**config.mk**
```make
export PLATFORM = asap7
export DESIGN_NAME = bpu_ps_arbiter
export DESIGN_NICKNAME = d
export VERILOG_FILES = /design/src/rtl/bpu_ps_arbiter.sv
export SDC_FILE = /design/constraint.sdc
export NUM_CORES = 1
export LEC_CHECK = 0
export ABC_AREA = 1
export BUFFER_PORTS_ARGS = -buffer_cell BUFx2_ASAP7_75t_R
export CAP_MARGIN = 20
export CORE_MARGIN = 0.5
export CORE_UTILIZATION = 30
export CORNER = BC
export CTS_BUF_LIST = BUFx8_ASAP7_75t_R
export CTS_CLUSTER_SIZE = 40
export DETAILED_ROUTE_END_ITERATION = 12
export PLACE_DENSITY = 0.5
export RECOVER_POWER = 50
export SLEW_MARGIN = 25
export SYNTH_ARGS = -nofsm -noshare
export SYNTH_HDL_FRONTEND = slang
export SYNTH_SLANG_ARGS = --single-unit
```
**constraint.sdc**
```tcl
# times in ps, capacitances in fF
create_clock -name clk -period 190 [get_ports clk]
set_clock_uncertainty 5 [all_clocks]
set_input_delay 38 -clock clk [delete_from_list [all_inputs] [get_ports clk]]
set_output_delay 38 -clock clk [all_outputs]
set_load 5 [all_outputs]
```
**src/rtl/bpu_ps_arbiter.sv**
```systemverilog
// Predictor-state RAM port arbiter: init sweep, update queue, read/write sharing.
// Optional read-after-write forwarding from the update queue: define BPU_PS_FWD_EN.
//
// state | meaning
// INIT  | writing weak-NT to every PS entry, one per cycle; RAM reads blocked
// RUN   | fetch reads and queued counter updates share the single RAM port
module bpu_ps_arbiter #(
  parameter int PS_SIZE = 8,
  parameter int UQ_LOG2 = 2
) (
  input  logic               clk,
  input  logic               reset,
  input  logic               bpu_flush,
  input  logic               fch_predict,
  input  logic [PS_SIZE-1:0] fch_addr_nxt,
  input  logic               wrb_update_bpu,
  input  logic               wrb_was_pred,
  input  logic [1:0]         wrb_ps_state,
  input  logic [PS_SIZE-1:0] wrb_ps_addr,
  input  logic               wrb_direction,
  input  logic [1:0]         ps_rd_data,
  output logic               ps_rd_en,
  output logic               ps_wr_en,
  output logic [PS_SIZE-1:0] ps_addr,
  output logic [1:0]         ps_wr_data,
  output logic [1:0]         fch_pred_state,
  output logic               fch_pred_valid,
  output logic               bpu_busy,
  output logic               uq_full
);

  localparam int UQ_DEPTH = 1 << UQ_LOG2;
  localparam logic [PS_SIZE-1:0] SWEEP_LAST = '1;
  localparam logic [1:0] WEAK_NT = 2'b01;

  typedef enum logic {INIT, RUN} state_t;

  state_t               state;
  logic [PS_SIZE-1:0]   sweep_cnt;
  logic [PS_SIZE+1:0]   uq_mem [UQ_DEPTH];
  logic [UQ_LOG2:0]     wr_ptr, rd_ptr, wr_nxt, rd_nxt;
  logic [UQ_LOG2-1:0]   wr_idx, rd_idx;
  logic [PS_SIZE+1:0]   uq_head;
  logic                 uq_full_r, uq_empty;
  logic                 rd_granted_r;
  logic                 active, run, rd_grant, pop, push;
  logic [1:0]           base, upd_state;

  assign wr_idx   = wr_ptr[UQ_LOG2-1:0];
  assign rd_idx   = rd_ptr[UQ_LOG2-1:0];
  assign uq_head  = uq_mem[rd_idx];
  assign uq_empty = (wr_ptr == rd_ptr);

  // Flush and reset both silence the port in the cycle they are asserted.
  assign active   = !reset && !bpu_flush;
  assign run      = active && (state == RUN);
  assign rd_grant = run && !uq_full_r && fch_predict;
  assign pop      = run && (uq_full_r || (!fch_predict && !uq_empty));
  assign push     = run && wrb_update_bpu;

  assign wr_nxt = wr_ptr + {{UQ_LOG2{1'b0}}, push};
  assign rd_nxt = rd_ptr + {{UQ_LOG2{1'b0}}, pop};

  always_comb begin
    base = wrb_was_pred ? wrb_ps_state : WEAK_NT;
    if (wrb_direction) upd_state = (base == 2'b11) ? base : base + 2'd1;
    else               upd_state = (base == 2'b00) ? base : base - 2'd1;
  end

  always_comb begin
    ps_rd_en   = 1'b0;
    ps_wr_en   = 1'b0;
    ps_addr    = '0;
    ps_wr_data = WEAK_NT;
    if (active && state == INIT) begin
      ps_wr_en = 1'b1;
      ps_addr  = sweep_cnt;
    end else if (pop) begin
      ps_wr_en   = 1'b1;
      ps_addr    = uq_head[PS_SIZE+1:2];
      ps_wr_data = uq_head[1:0];
    end else if (rd_grant) begin
      ps_rd_en = 1'b1;
      ps_addr  = fch_addr_nxt;
    end
  end

  always_ff @(posedge clk) begin
    if (reset || bpu_flush) begin
      state        <= INIT;
      sweep_cnt    <= '0;
      wr_ptr       <= '0;
      rd_ptr       <= '0;
      uq_full_r    <= 1'b0;
      rd_granted_r <= 1'b0;
      for (int i = 0; i < UQ_DEPTH; i++) uq_mem[i] <= '0;
    end else begin
      rd_granted_r <= rd_grant;
      if (state == INIT) begin
        sweep_cnt <= sweep_cnt + PS_SIZE'(1);
        if (sweep_cnt == SWEEP_LAST) state <= RUN;
      end
      wr_ptr    <= wr_nxt;
      rd_ptr    <= rd_nxt;
      uq_full_r <= ((wr_nxt ^ rd_nxt) == {1'b1, {UQ_LOG2{1'b0}}});
      if (push) uq_mem[wr_idx] <= {wrb_ps_addr, upd_state};
    end
  end

  assign uq_full        = uq_full_r;
  assign bpu_busy       = (state == INIT);
  assign fch_pred_valid = rd_granted_r;

`ifdef BPU_PS_FWD_EN
  logic [UQ_LOG2:0]   uq_count;
  logic [UQ_LOG2-1:0] slot;
  logic               fwd_hit, fwd_hit_r;
  logic [1:0]         fwd_state, fwd_state_r;

  assign uq_count = wr_ptr - rd_ptr;

  // Later matches overwrite earlier ones, so the youngest queued state wins;
  // the entry being pushed this cycle is younger than anything in the queue.
  always_comb begin
    fwd_hit   = 1'b0;
    fwd_state = WEAK_NT;
    slot      = rd_idx;
    for (int i = 0; i < UQ_DEPTH; i++) begin
      slot = rd_idx + i[UQ_LOG2-1:0];
      if (i < int'(uq_count) && uq_mem[slot][PS_SIZE+1:2] == fch_addr_nxt) begin
        fwd_hit   = 1'b1;
        fwd_state = uq_mem[slot][1:0];
      end
    end
    if (push && wrb_ps_addr == fch_addr_nxt) begin
      fwd_hit   = 1'b1;
      fwd_state = upd_state;
    end
  end

  always_ff @(posedge clk) begin
    if (reset || bpu_flush) begin
      fwd_hit_r   <= 1'b0;
      fwd_state_r <= WEAK_NT;
    end else begin
      fwd_hit_r   <= rd_grant && fwd_hit;
      fwd_state_r <= fwd_state;
    end
  end

  assign fch_pred_state = !rd_granted_r ? WEAK_NT : (fwd_hit_r ? fwd_state_r : ps_rd_data);
`else
  assign fch_pred_state = rd_granted_r ? ps_rd_data : WEAK_NT;
`endif

endmodule

```
==> run metrics, run 1 <==
initial core utilization 30.3%; hold depth 2; maximum cell stage delay along the critical path 50 ps; iteration count of the initial detailed-routing pass 4; post-synthesis to final-layout area growth 30.6%; cells along the critical path INVx2, BUFx6f, AO21x1, AO21x1, AND3x1, AO221x2, BUFx6f; via count of the first global-routing pass 3022; Die Wd 12.9 microns; Net Sw Frac 22.2%; number of maximum-capacitance constraint violations 0; total clock sinks 57; worst reg-to-reg setup slack -18 ps; outcome complete, but fails checks; post-layout total power 991 uW; post-synthesis sequential element count 57; Clock Power Share 49.0%; boundary pin count 44; final hold slack 12.9 ps; average footprint of a synthesized cell 0.124 sq um; global-route wire length before repair 1520 microns; Gate power share 5.1%; area enclosed by the die boundary 167 sq um; vias per cell 6.45; type of the worst setup path reg2out; destination of the worst register-to-register timing path uq_full$_SDFF_PP0_; drt initial violations 84; clock buffers created by TritonCTS 9; setup_tns -762 ps; kind of end point of the critical path output port; final-layout fill cell count 712; arrival time of the worst setup path 205 ps; fraction of power consumed by sequential logic 45.9%; number of vias after detailed routing 3365; weighted congestion reported at the end of routability-driven placement 0.547; areal power density over the cells 17800 nW/um^2; CP max-delay cell DFFHQNx2_ASAP7_75t_R; total global routing track utilization 7.53%; number of distinct standard cells referenced by the synthesized netlist 29; Period Utilization, post-route 131%; Hold Crit Endpoint uq_mem[1][4]$_SDFFCE_PN0P_; clock tree from TritonCTS done; Congestion Overflow GR 0; Die Y-Extent 12.9 microns; final WL 1000 microns; internal portion of total power 771 uW; wire length per cell 1.92 microns; deepest clock path buffer count 2; n_diodes 0; Yosys Warn Count 1; reg2reg path depth 10; core box area 141 sq um; switching power total 220 uW; crit path setup slack, layout -58.4 ps; Worst Max-Slew Pin Slew 52.3 ps; worst hold path startpoint wrb_ps_addr[2]; setup repair after global routing missed its margin yes; standard-cell rows 44; Tmin final 248 ps; combined area of all synthesized cells 42.7 sq um; I/O Buffers 43; Mapped Nets 371; highest net fanout along the worst path 5; count of unresolved DRC violations after routing 0; count of endpoints failing setup in the final report 37; source-to-sink clock delay at the later pin of the worst-skew pair 40 ps; Fmax 4.03 GHz; number of nets with antenna violations after detailed routing 0; dpl hpwl 715 microns; share of cells above drive strength 1 37.1%; clock transition at the registers of the reported paths 11 ps; VDD IR-drop max 0.00468 V; final-report max-slew violation count 0; type of the tightest min-delay check in2reg; post-synthesis instance total 344; required time of the critical path 147 ps; Reg-to-Reg Start rd_ptr[1]$_SDFF_PP0_; CTS H-tree lvls 3; Slew headroom 83.7%; startpoint kind of the worst setup timing path flip-flop; hold violation count in the final report 0; Seq/Total Area, Yosys 38.9%; clock root buffer master BUFx8_ASAP7_75t_R; final net count 456; violations in the final reports negative setup slack; Pleak 0.0416 uW; largest net degree at the start of global routing 25
## power groups by stage
stage / registers [uW] / clock network, uW / logic (uW)
6_report: 455 / 486 / 50.2
3_5_place_dp: 469 / 0 / 48.3
2_1_floorplan: 469 / 0 / 23.4
3_3_place_gp: 469 / 0 / 48.3
4_1_cts: 455 / 490 / 49.1
5_1_grt: 455 / 506 / 52.4
## registers in the layout, summed over array words and instances, names as in the netlist
name            count
sweep_cnt           8
uq_full             1
state               1
rd_ptr              3
fch_pred_valid      1
uq_mem             40
wr_ptr              3
## synth_stat cells
master | n | share of area (%)
AND2x2_ASAP7_75t_R | 6 | 1.2
BUFx6f_ASAP7_75t_R | 1 | 0.34
OA21x2_ASAP7_75t_R | 8 | 1.9
AO32x1_ASAP7_75t_R | 27 | 7.4
XNOR2x1_ASAP7_75t_R | 2 | 0.82
NAND2x1_ASAP7_75t_R | 12 | 2.5
NOR2x2_ASAP7_75t_R | 4 | 1.4
NAND2x2_ASAP7_75t_R | 2 | 0.68
DFFHQNx1_ASAP7_75t_R | 57 | 39
NAND3x1_ASAP7_75t_R | 4 | 1.5
AND3x1_ASAP7_75t_R | 24 | 4.9
NAND3x2_ASAP7_75t_R | 1 | 0.68
OAI21x1_ASAP7_75t_R | 6 | 1.6
INVx1_ASAP7_75t_R | 61 | 6.2
AOI21x1_ASAP7_75t_R | 7 | 1.9
AND2x4_ASAP7_75t_R | 2 | 0.68
AO22x1_ASAP7_75t_R | 3 | 0.92
INVx2_ASAP7_75t_R | 2 | 0.27
OR2x2_ASAP7_75t_R | 2 | 0.41
AO21x1_ASAP7_75t_R | 53 | 11
BUFx3_ASAP7_75t_R | 6 | 1.2
XOR2x1_ASAP7_75t_R | 2 | 0.82
OA211x2_ASAP7_75t_R | 2 | 0.55
NOR2x1_ASAP7_75t_R | 21 | 4.3
AND4x1_ASAP7_75t_R | 3 | 0.72
XOR2x2_ASAP7_75t_R | 5 | 1.9
BUFx2_ASAP7_75t_R | 11 | 1.9
XNOR2x2_ASAP7_75t_R | 2 | 0.75
AO221x1_ASAP7_75t_R | 8 | 2.7
## how the worst max path moves through the flow
| stage | from | to | slack, ps | depth (start not counted) |
|---|---|---|---|---|
| after global routing | rd_ptr[1]$_SDFF_PP0_ | ps_addr[1] | -65 | 7 |
| after floorplan | rd_ptr[0]$_SDFF_PP0_ | ps_addr[0] | -24 | 7 |
| after CTS | rd_ptr[0]$_SDFF_PP0_ | ps_wr_data[1] | -58 | 7 |
| after global placement | rd_ptr[0]$_SDFF_PP0_ | uq_full$_SDFF_PP0_ | -25 | 11 |
| final | rd_ptr[1]$_SDFF_PP0_ | ps_addr[0] | -58 | 7 |
| after detailed placement | rd_ptr[0]$_SDFF_PP0_ | uq_full$_SDFF_PP0_ | -26 | 11 |
## final cells by class
class | count | area [sq um] | share of cell area [%]
Timing Repair inverter | 1 | 0.0583 | 0.105
Tap cell | 88 | 2.57 | 4.60
Inverter | 63 | 2.90 | 5.20
Sequential cell | 57 | 16.7 | 29.9
Multi-Input combinational cell | 207 | 22.3 | 40.1
Clock inverter | 4 | 0.306 | 0.549
Timing Repair Buffer | 90 | 8.82 | 15.8
Clock buffer | 12 | 2.10 | 3.77
## worst max-delay path: cells and delay by family (launching register included)
family	cells	cell delay, ps
and+or+nand+nor	1	14
DFF	1	50
buffers and inverters	3	39
AOI/OAI and AO/OA	3	60
## stage by stage
step	worst slack (ps)	utilization, %	area, sq um	cells
3_3_place_gp	-24.6	36.1	51.0	495
2_1_floorplan	-23.8	-	43.2	344
6_report	-58.4	39.5	55.8	522
3_5_place_dp	-25.8	36.1	51.0	495
4_1_cts	-58.4	38.9	54.9	515
5_1_grt	-64.5	39.5	55.8	522
## logic make-up after synthesis
| kind of cell | share of synthesized area (%) |
|---|---|
| buffers and inverters | 9.97 |
| AO/OA/AOI/OAI | 27.9 |
| XOR/XNOR | 4.27 |
| flip-flops | 38.9 |
| AND/OR/NAND/NOR | 18.9 |
## what timing repair did
item	4_1_cts	5_1_grt
pin swaps	2	7
cloned	2	1
gates resized for setup	44	9
setup buffers	2	7
endpoints found under the setup margin	16	17
hold buffers	0	0
## cells in the final DEF (no fill, tap or decap), drive strengths merged
cell / n
AOI21: 7
OA21: 8
NAND2: 14
OAI21: 6
AND3: 24
INV: 68
AO221: 8
XOR2: 7
NOR2: 25
AO22: 3
NAND3: 5
OA211: 2
OR2: 2
AND2: 9
DFFHQN: 57
BUF: 102
AO21: 53
XNOR2: 4
AO32: 27
AND4: 3
## per-layer routing
layer / wire length [microns] / track usage [%]
M2: 415 / 17.5
M3: 492 / 14.8
M4: 75 / 1.96
M5: 20 / 2.33
M6: 0 / 0
M7: 0 / 0
(Power assumes the default switching activity.)
==> run 2: changes to the inputs <==
--- a/config.mk
+++ b/config.mk
@@ -8,6 +8,7 @@
 export ABC_AREA = 1
 export BUFFER_PORTS_ARGS = -buffer_cell BUFx2_ASAP7_75t_R
 export CAP_MARGIN = 20
+export CORE_ASPECT_RATIO = 0.8
 export CORE_MARGIN = 0.5
 export CORE_UTILIZATION = 30
 export CORNER = BC
==> run metrics, run 2 (synthesis results as in run 1) <==
outcome complete, but fails checks; violations in the final reports negative setup slack; iteration count of the initial detailed-routing pass 4 (unchanged); launch point of the worst path rd_ptr[0]$_SDFF_PP0_; area enclosed by the die boundary 167 sq um (about the same); I/O Buffers 43 (unchanged); setup_tns -907 ps (-145 ps); Reg-to-Reg Start state$_SDFF_PP0_; Period Utilization, post-route 130% (-0.74 points); Layout Utilization 39.2% (-0.27 points); number of maximum-capacitance constraint violations 0 (unchanged); final-layout fill cell count 727 (+2.1%); maximum cell stage delay along the critical path 46 ps (-4 ps); number of nets with antenna violations after detailed routing 0 (unchanged); areal power density over the cells 17200 nW/um^2 (-3.2%); Reg with most FFs uq_mem; deepest clock path buffer count 2 (unchanged); share of cells above drive strength 1 37.2% (+0.12 points); reg2reg path depth 11 (+1); total global routing track utilization 7.51% (-0.028 points); GR peak layer M2; Die Y-Extent 11.7 microns (-9.7%); kind of end point of the critical path output port; required time of the critical path 147 ps (about the same); largest net degree at the start of global routing 21 (-16%); dpl hpwl 717 microns (+0.24%); final non-filler cell area 54.9 sq um (-1.6%); weighted congestion reported at the end of routability-driven placement 0.600 (+9.7%); clock transition at the registers of the reported paths 12 ps (about the same); highest net fanout along the worst path 4 (-1); hold depth 2 (unchanged); CTS H-tree lvls 3 (unchanged); footprint of the multi-input gates 22.3 sq um (unchanged); count of unresolved DRC violations after routing 0 (unchanged); final-report max-slew violation count 0 (unchanged); Congestion Overflow GR 0 (unchanged); clock tree from TritonCTS done; M4 track utilization from global routing 2.49% (+0.52 points); initial core utilization 30.5% (+0.27 points); clock root buffer master BUFx8_ASAP7_75t_R; type of the tightest min-delay check in2reg; type of the worst setup path reg2out; startpoint kind of the worst setup timing path flip-flop; wire length per cell 1.94 microns (+0.76%); arrival time of the worst setup path 204 ps (about the same); via count of the first global-routing pass 3121 (+3.3%); final net count 460 (+0.88%); Pleak 0.0402 uW (-3.3%); capture point of the worst path ps_addr[6]; worst reg-to-reg setup slack -22 ps (-4 ps); M2 routing resource usage after global routing 18.9% (+1.4 points); boundary pin count 44 (unchanged); Final Instance Count excl. Fillers 516 (-1.1%); total clock sinks 57 (unchanged); count of endpoints failing setup in the final report 37 (unchanged); source-to-sink clock delay at the later pin of the worst-skew pair 40 ps (about the same); VDD IR-drop max 0.00530 V (+13%); flip-flop count of the largest register, all copies and words added 40 (unchanged); Sequential Area 16.7 sq um (unchanged); Die Wd 14.3 microns (+11%); GR Layer Usage M3 13.6% (-1.2 points); destination of the worst register-to-register timing path uq_full$_SDFF_PP0_; vias per cell 6.62 (+2.6%); placed cell count 489 (-1.2%); area post-placement 50.7 sq um (-0.46%); n_diodes 0 (unchanged); Fmax 4.05 GHz (+0.57%); cells along the critical path BUFx6f, INVx3, AO21x1, AO21x1, AND3x1, AO221x2, BUFx6f; number of vias after detailed routing 3414 (+1.5%); CP max-delay cell DFFHQNx1_ASAP7_75t_R; standard-cell rows 39 (-11%); hold violation count in the final report 0 (unchanged); crit path setup slack, layout -57.0 ps (+1.41 ps); clock buffers created by TritonCTS 9 (unchanged); post-synthesis to final-layout area growth 28.5%; highest-count cells in the layout ignoring fill and taps INVx1_ASAP7_75t_R (58), DFFHQNx1_ASAP7_75t_R (54), AO21x1_ASAP7_75t_R (52), BUFx3_ASAP7_75t_R (42), BUFx2_ASAP7_75t_R (35); core box area 140 sq um (-0.89%); placement-stage worst setup slack -24.1 ps (+1.74 ps); drt initial violations 106 (+26%); biggest regs uq_mem: 40 flops, sweep_cnt: 8 flops; final WL 1000 microns (-0.40%); setup repair after global routing missed its margin yes; Slew headroom 86.4% (+2.7 points); Tmin final 247 ps (-1.41 ps); global-route wire length before repair 1560 microns (+2.8%); Worst Max-Slew Pin Slew 43.6 ps (-8.73 ps); most common cell after layout, fill and taps aside INVx1_ASAP7_75t_R
==> run 2: changes by cell type in the layout (fill, tap and decap cells not counted), sizes merged <==
cell / change
AOI21: +1
NOR2: +1
AND2: -1
BUF: -1
INV: +4
==> run 2: final cells by class <==
cell class | count | share of cell area [%]
inverter | 63 | 5.29
timing repair buffer | 92 | 15.3
multi-input combinational | 208 | 40.7
clock inverter | 7 | 1.01
sequential | 57 | 30.4
timing repair inverter | 2 | 0.345
clock buffer | 9 | 2.87
tap | 78 | 4.14
==> run 2: report_power, final <==
group | switching, uW | leakage (uW) | internal, uW
Sequential | 0.733 | 0.00954 | 454
Clock | 207 | 0.00176 | 234
Combinational | 27.8 | 0.0289 | 21.6
Total | 235 | 0.0402 | 709
==> run 2: how the worst min path moves through the flow <==
stage	from	end	slack, ps
after floorplan	sweep_cnt[7]$_SDFFE_PP0N_	sweep_cnt[7]$_SDFFE_PP0N_	30
after global placement	sweep_cnt[7]$_SDFFE_PP0N_	sweep_cnt[7]$_SDFFE_PP0N_	31
after detailed placement	sweep_cnt[7]$_SDFFE_PP0N_	sweep_cnt[7]$_SDFFE_PP0N_	31
after CTS	wrb_ps_addr[7]	uq_mem[0][9]$_SDFFCE_PN0P_	12
after global routing	wrb_ps_addr[4]	uq_mem[2][6]$_SDFFCE_PN0P_	12
final	wrb_ps_addr[7]	uq_mem[0][9]$_SDFFCE_PN0P_	13
==> run 2: critical path: cells and delay by family, from the launching register on <==
kind	cells	cell delay, ps
AO/OA/AOI/OAI	3	59
buffers and inverters	3	44
flip-flops	1	46
AND/OR/NAND/NOR	1	13
==> run 2: metal layers <==
metal / up-vias / wire length (microns)
M7: - / 0
M4: 37 / 70
M2: 1867 / 468
M3: 157 / 438
M1: 1353 / -
M6: 0 / 0
M5: 0 / 23
==> run 2: timing repair <==
item	in CTS	in global routing
gates cloned	4	0
endpoints found under the setup margin	14	25
resized for setup	45	9
pin swaps	9	19
hold buffers	0	0
hold endpoints to repair	0	0
setup buffers	4	5
==> run 2: per-stage QoR <==
stage,hold WS [ps],total power (uW)
2_1_floorplan,30.1,492
3_3_place_gp,31.4,518
3_5_place_dp,31.3,518
4_1_cts,12.0,949
5_1_grt,11.6,965
6_report,12.6,944
==> run 3: changes to the inputs <==
--- a/config.mk
+++ b/config.mk
@@ -17,6 +17,7 @@
 export DETAILED_ROUTE_END_ITERATION = 12
 export PLACE_DENSITY = 0.5
 export RECOVER_POWER = 50
+export SETUP_SLACK_MARGIN = 20.0
 export SLEW_MARGIN = 25
 export SYNTH_ARGS = -nofsm -noshare
 export SYNTH_HDL_FRONTEND = slang
==> constraint.sdc (replaced) <==
# times in ps, capacitances in fF
create_clock -name clk -period 190 [get_ports clk]
set_clock_uncertainty 5 [all_clocks]
set_input_delay 38 -clock clk [delete_from_list [all_inputs] [get_ports clk]]
set_output_delay 38 -clock clk [all_outputs]
set_load 1 [all_outputs]
==> run metrics, run 3 (synthesis results as in run 1) <==
most common cell after layout, fill and taps aside INVx1_ASAP7_75t_R; total clock sinks 57 (unchanged); number of maximum-capacitance constraint violations 0 (unchanged); area post-placement 50.4 sq um (-0.69%); clock root buffer master BUFx8_ASAP7_75t_R; count of unresolved DRC violations after routing 0 (unchanged); boundary pin count 44 (unchanged); Fmax 4.08 GHz (+0.65%); share of cells above drive strength 1 36.4% (-0.77 points); Period Utilization, post-route 129% (-0.84 points); type of the tightest min-delay check in2reg; highest net fanout along the worst path 9 (+5); placement-stage worst setup slack -27.6 ps (-3.53 ps); n_diodes 0 (unchanged); source-to-sink clock delay at the later pin of the worst-skew pair 39 ps (about the same); type of the worst setup path reg2out; Pleak 0.0412 uW (+2.3%); standard-cell rows 39 (unchanged); crit path setup slack, layout -55.4 ps (+1.59 ps); biggest regs uq_mem: 40 flops, sweep_cnt: 8 flops; violations in the final reports negative setup slack; worst reg-to-reg setup slack -26 ps (-4 ps); setup repair after global routing missed its margin yes; drt initial violations 38 (-64%); Die Wd 14.3 microns (unchanged); I/O Buffers 43 (unchanged); total global routing track utilization 7.58% (+0.068 points); area enclosed by the die boundary 167 sq um (unchanged); startpoint kind of the worst setup timing path flip-flop; Layout Utilization 39.8% (+0.58 points); post-synthesis to final-layout area growth 30.4%; vias per cell 6.64 (+0.36%); hold violation count in the final report 0 (unchanged); Die Y-Extent 11.7 microns (unchanged); Reg with most FFs uq_mem; via count of the first global-routing pass 3257 (+4.4%); weighted congestion reported at the end of routability-driven placement 0.550 (-8.3%); initial core utilization 30.5% (unchanged); global-route wire length before repair 1570 microns (+0.64%); final WL 999 microns (-0.10%); CTS H-tree lvls 3 (unchanged); flip-flop count of the largest register, all copies and words added 40 (unchanged); kind of end point of the critical path output port; clock buffers created by TritonCTS 9 (unchanged); final non-filler cell area 55.7 sq um (+1.5%); wire length per cell 1.93 microns (-0.29%); largest net degree at the start of global routing 24 (+14%); arrival time of the worst setup path 202 ps (-2 ps); dpl hpwl 717 microns (about the same); required time of the critical path 147 ps (about the same); VDD IR-drop max 0.00433 V (-18%); final net count 461 (+0.22%); Congestion Overflow GR 0 (unchanged); highest-count cells in the layout ignoring fill and taps INVx1_ASAP7_75t_R (60), DFFHQNx1_ASAP7_75t_R (54), AO21x1_ASAP7_75t_R (52), BUFx3_ASAP7_75t_R (44), BUFx2_ASAP7_75t_R (32); final-report max-slew violation count 0 (unchanged); deepest clock path buffer count 2 (unchanged); areal power density over the cells 17000 nW/um^2 (-0.97%); post-layout total power 949 uW (+0.50%); final hold slack 13.1 ps (+0.544 ps); core box area 140 sq um (unchanged); clock tree from TritonCTS done; outcome complete, but fails checks; iteration count of the initial detailed-routing pass 4 (unchanged); count of endpoints failing setup in the final report 30 (-19%); Slew headroom 87.9% (+1.5 points); number of nets with antenna violations after detailed routing 0 (unchanged); clock transition at the registers of the reported paths 11 ps (about the same); Worst Max-Slew Pin Slew 38.7 ps (-4.84 ps); number of vias after detailed routing 3433 (+0.56%); Tmin final 245 ps (-1.59 ps)
run 3: timing repair:
action	CTS	global route
gates cloned	4	0
hold buffers	0	0
setup endpoints to repair	57	61
setup buffers	13	1
gates resized for setup	42	7
pin swaps	19	7
run 3: layout make-up:
class	instances	area (sq um)
well taps	78	2.27
fillers	704	84.2
inverters	63	2.92
repair inverters	1	0.0437
repair buffers	93	8.75
flip-flops and latches	57	16.7
multi-input cells	209	22.9
clock buffers	10	1.75
clock inverters	6	0.408
run 3: critical path, stage by stage (launching register included):
cell	delay [ps]
DFFHQNx2_ASAP7_75t_R	43
XOR2x2_ASAP7_75t_R	28
NOR2x1_ASAP7_75t_R	8
AOI21x1_ASAP7_75t_R	13
BUFx6f_ASAP7_75t_R	17
AND3x1_ASAP7_75t_R	21
AO221x1_ASAP7_75t_R	17
BUFx3_ASAP7_75t_R	13
run 3: metrics by stage:
| step | setup TNS (ps) | instances |
|---|---|---|
| 2_1_floorplan | -112 | 344 |
| 3_3_place_gp | -310 | 483 |
| 3_5_place_dp | -318 | 483 |
| 4_1_cts | -624 | 516 |
| 5_1_grt | -894 | 517 |
| 6_report | -650 | 517 |
run 3: layer usage:
layer	GRT usage [%]	vias up	routed length (microns)
M2	19.0	1861	448
M1	-	1353	-
M6	0	0	0
M3	14.0	180	453
M7	0	-	0
M5	1.85	2	22
M4	2.21	37	75
run 3: worst paths after layout:
| path | startpoint | depth (start not counted) | end |
|---|---|---|---|
| hold reg to reg | sweep_cnt[7]$_SDFFE_PP0N_ | 1 | sweep_cnt[7]$_SDFFE_PP0N_ |
| hold / removal | wrb_ps_addr[6] | 2 | uq_mem[1][8]$_SDFFCE_PN0P_ |
| setup reg to reg | rd_ptr[1]$_SDFF_PP0_ | 11 | uq_full$_SDFF_PP0_ |
| setup / recovery | wr_ptr[0]$_SDFF_PP0_ | 7 | ps_addr[5] |
run 3: where the power goes:
group	total (uW)	switching, uW	internal, uW	leakage [uW]
logic	54.0	28.5	25.5	0.0298
clock network	440	189	250	0.00178
registers	455	0.919	454	0.00954
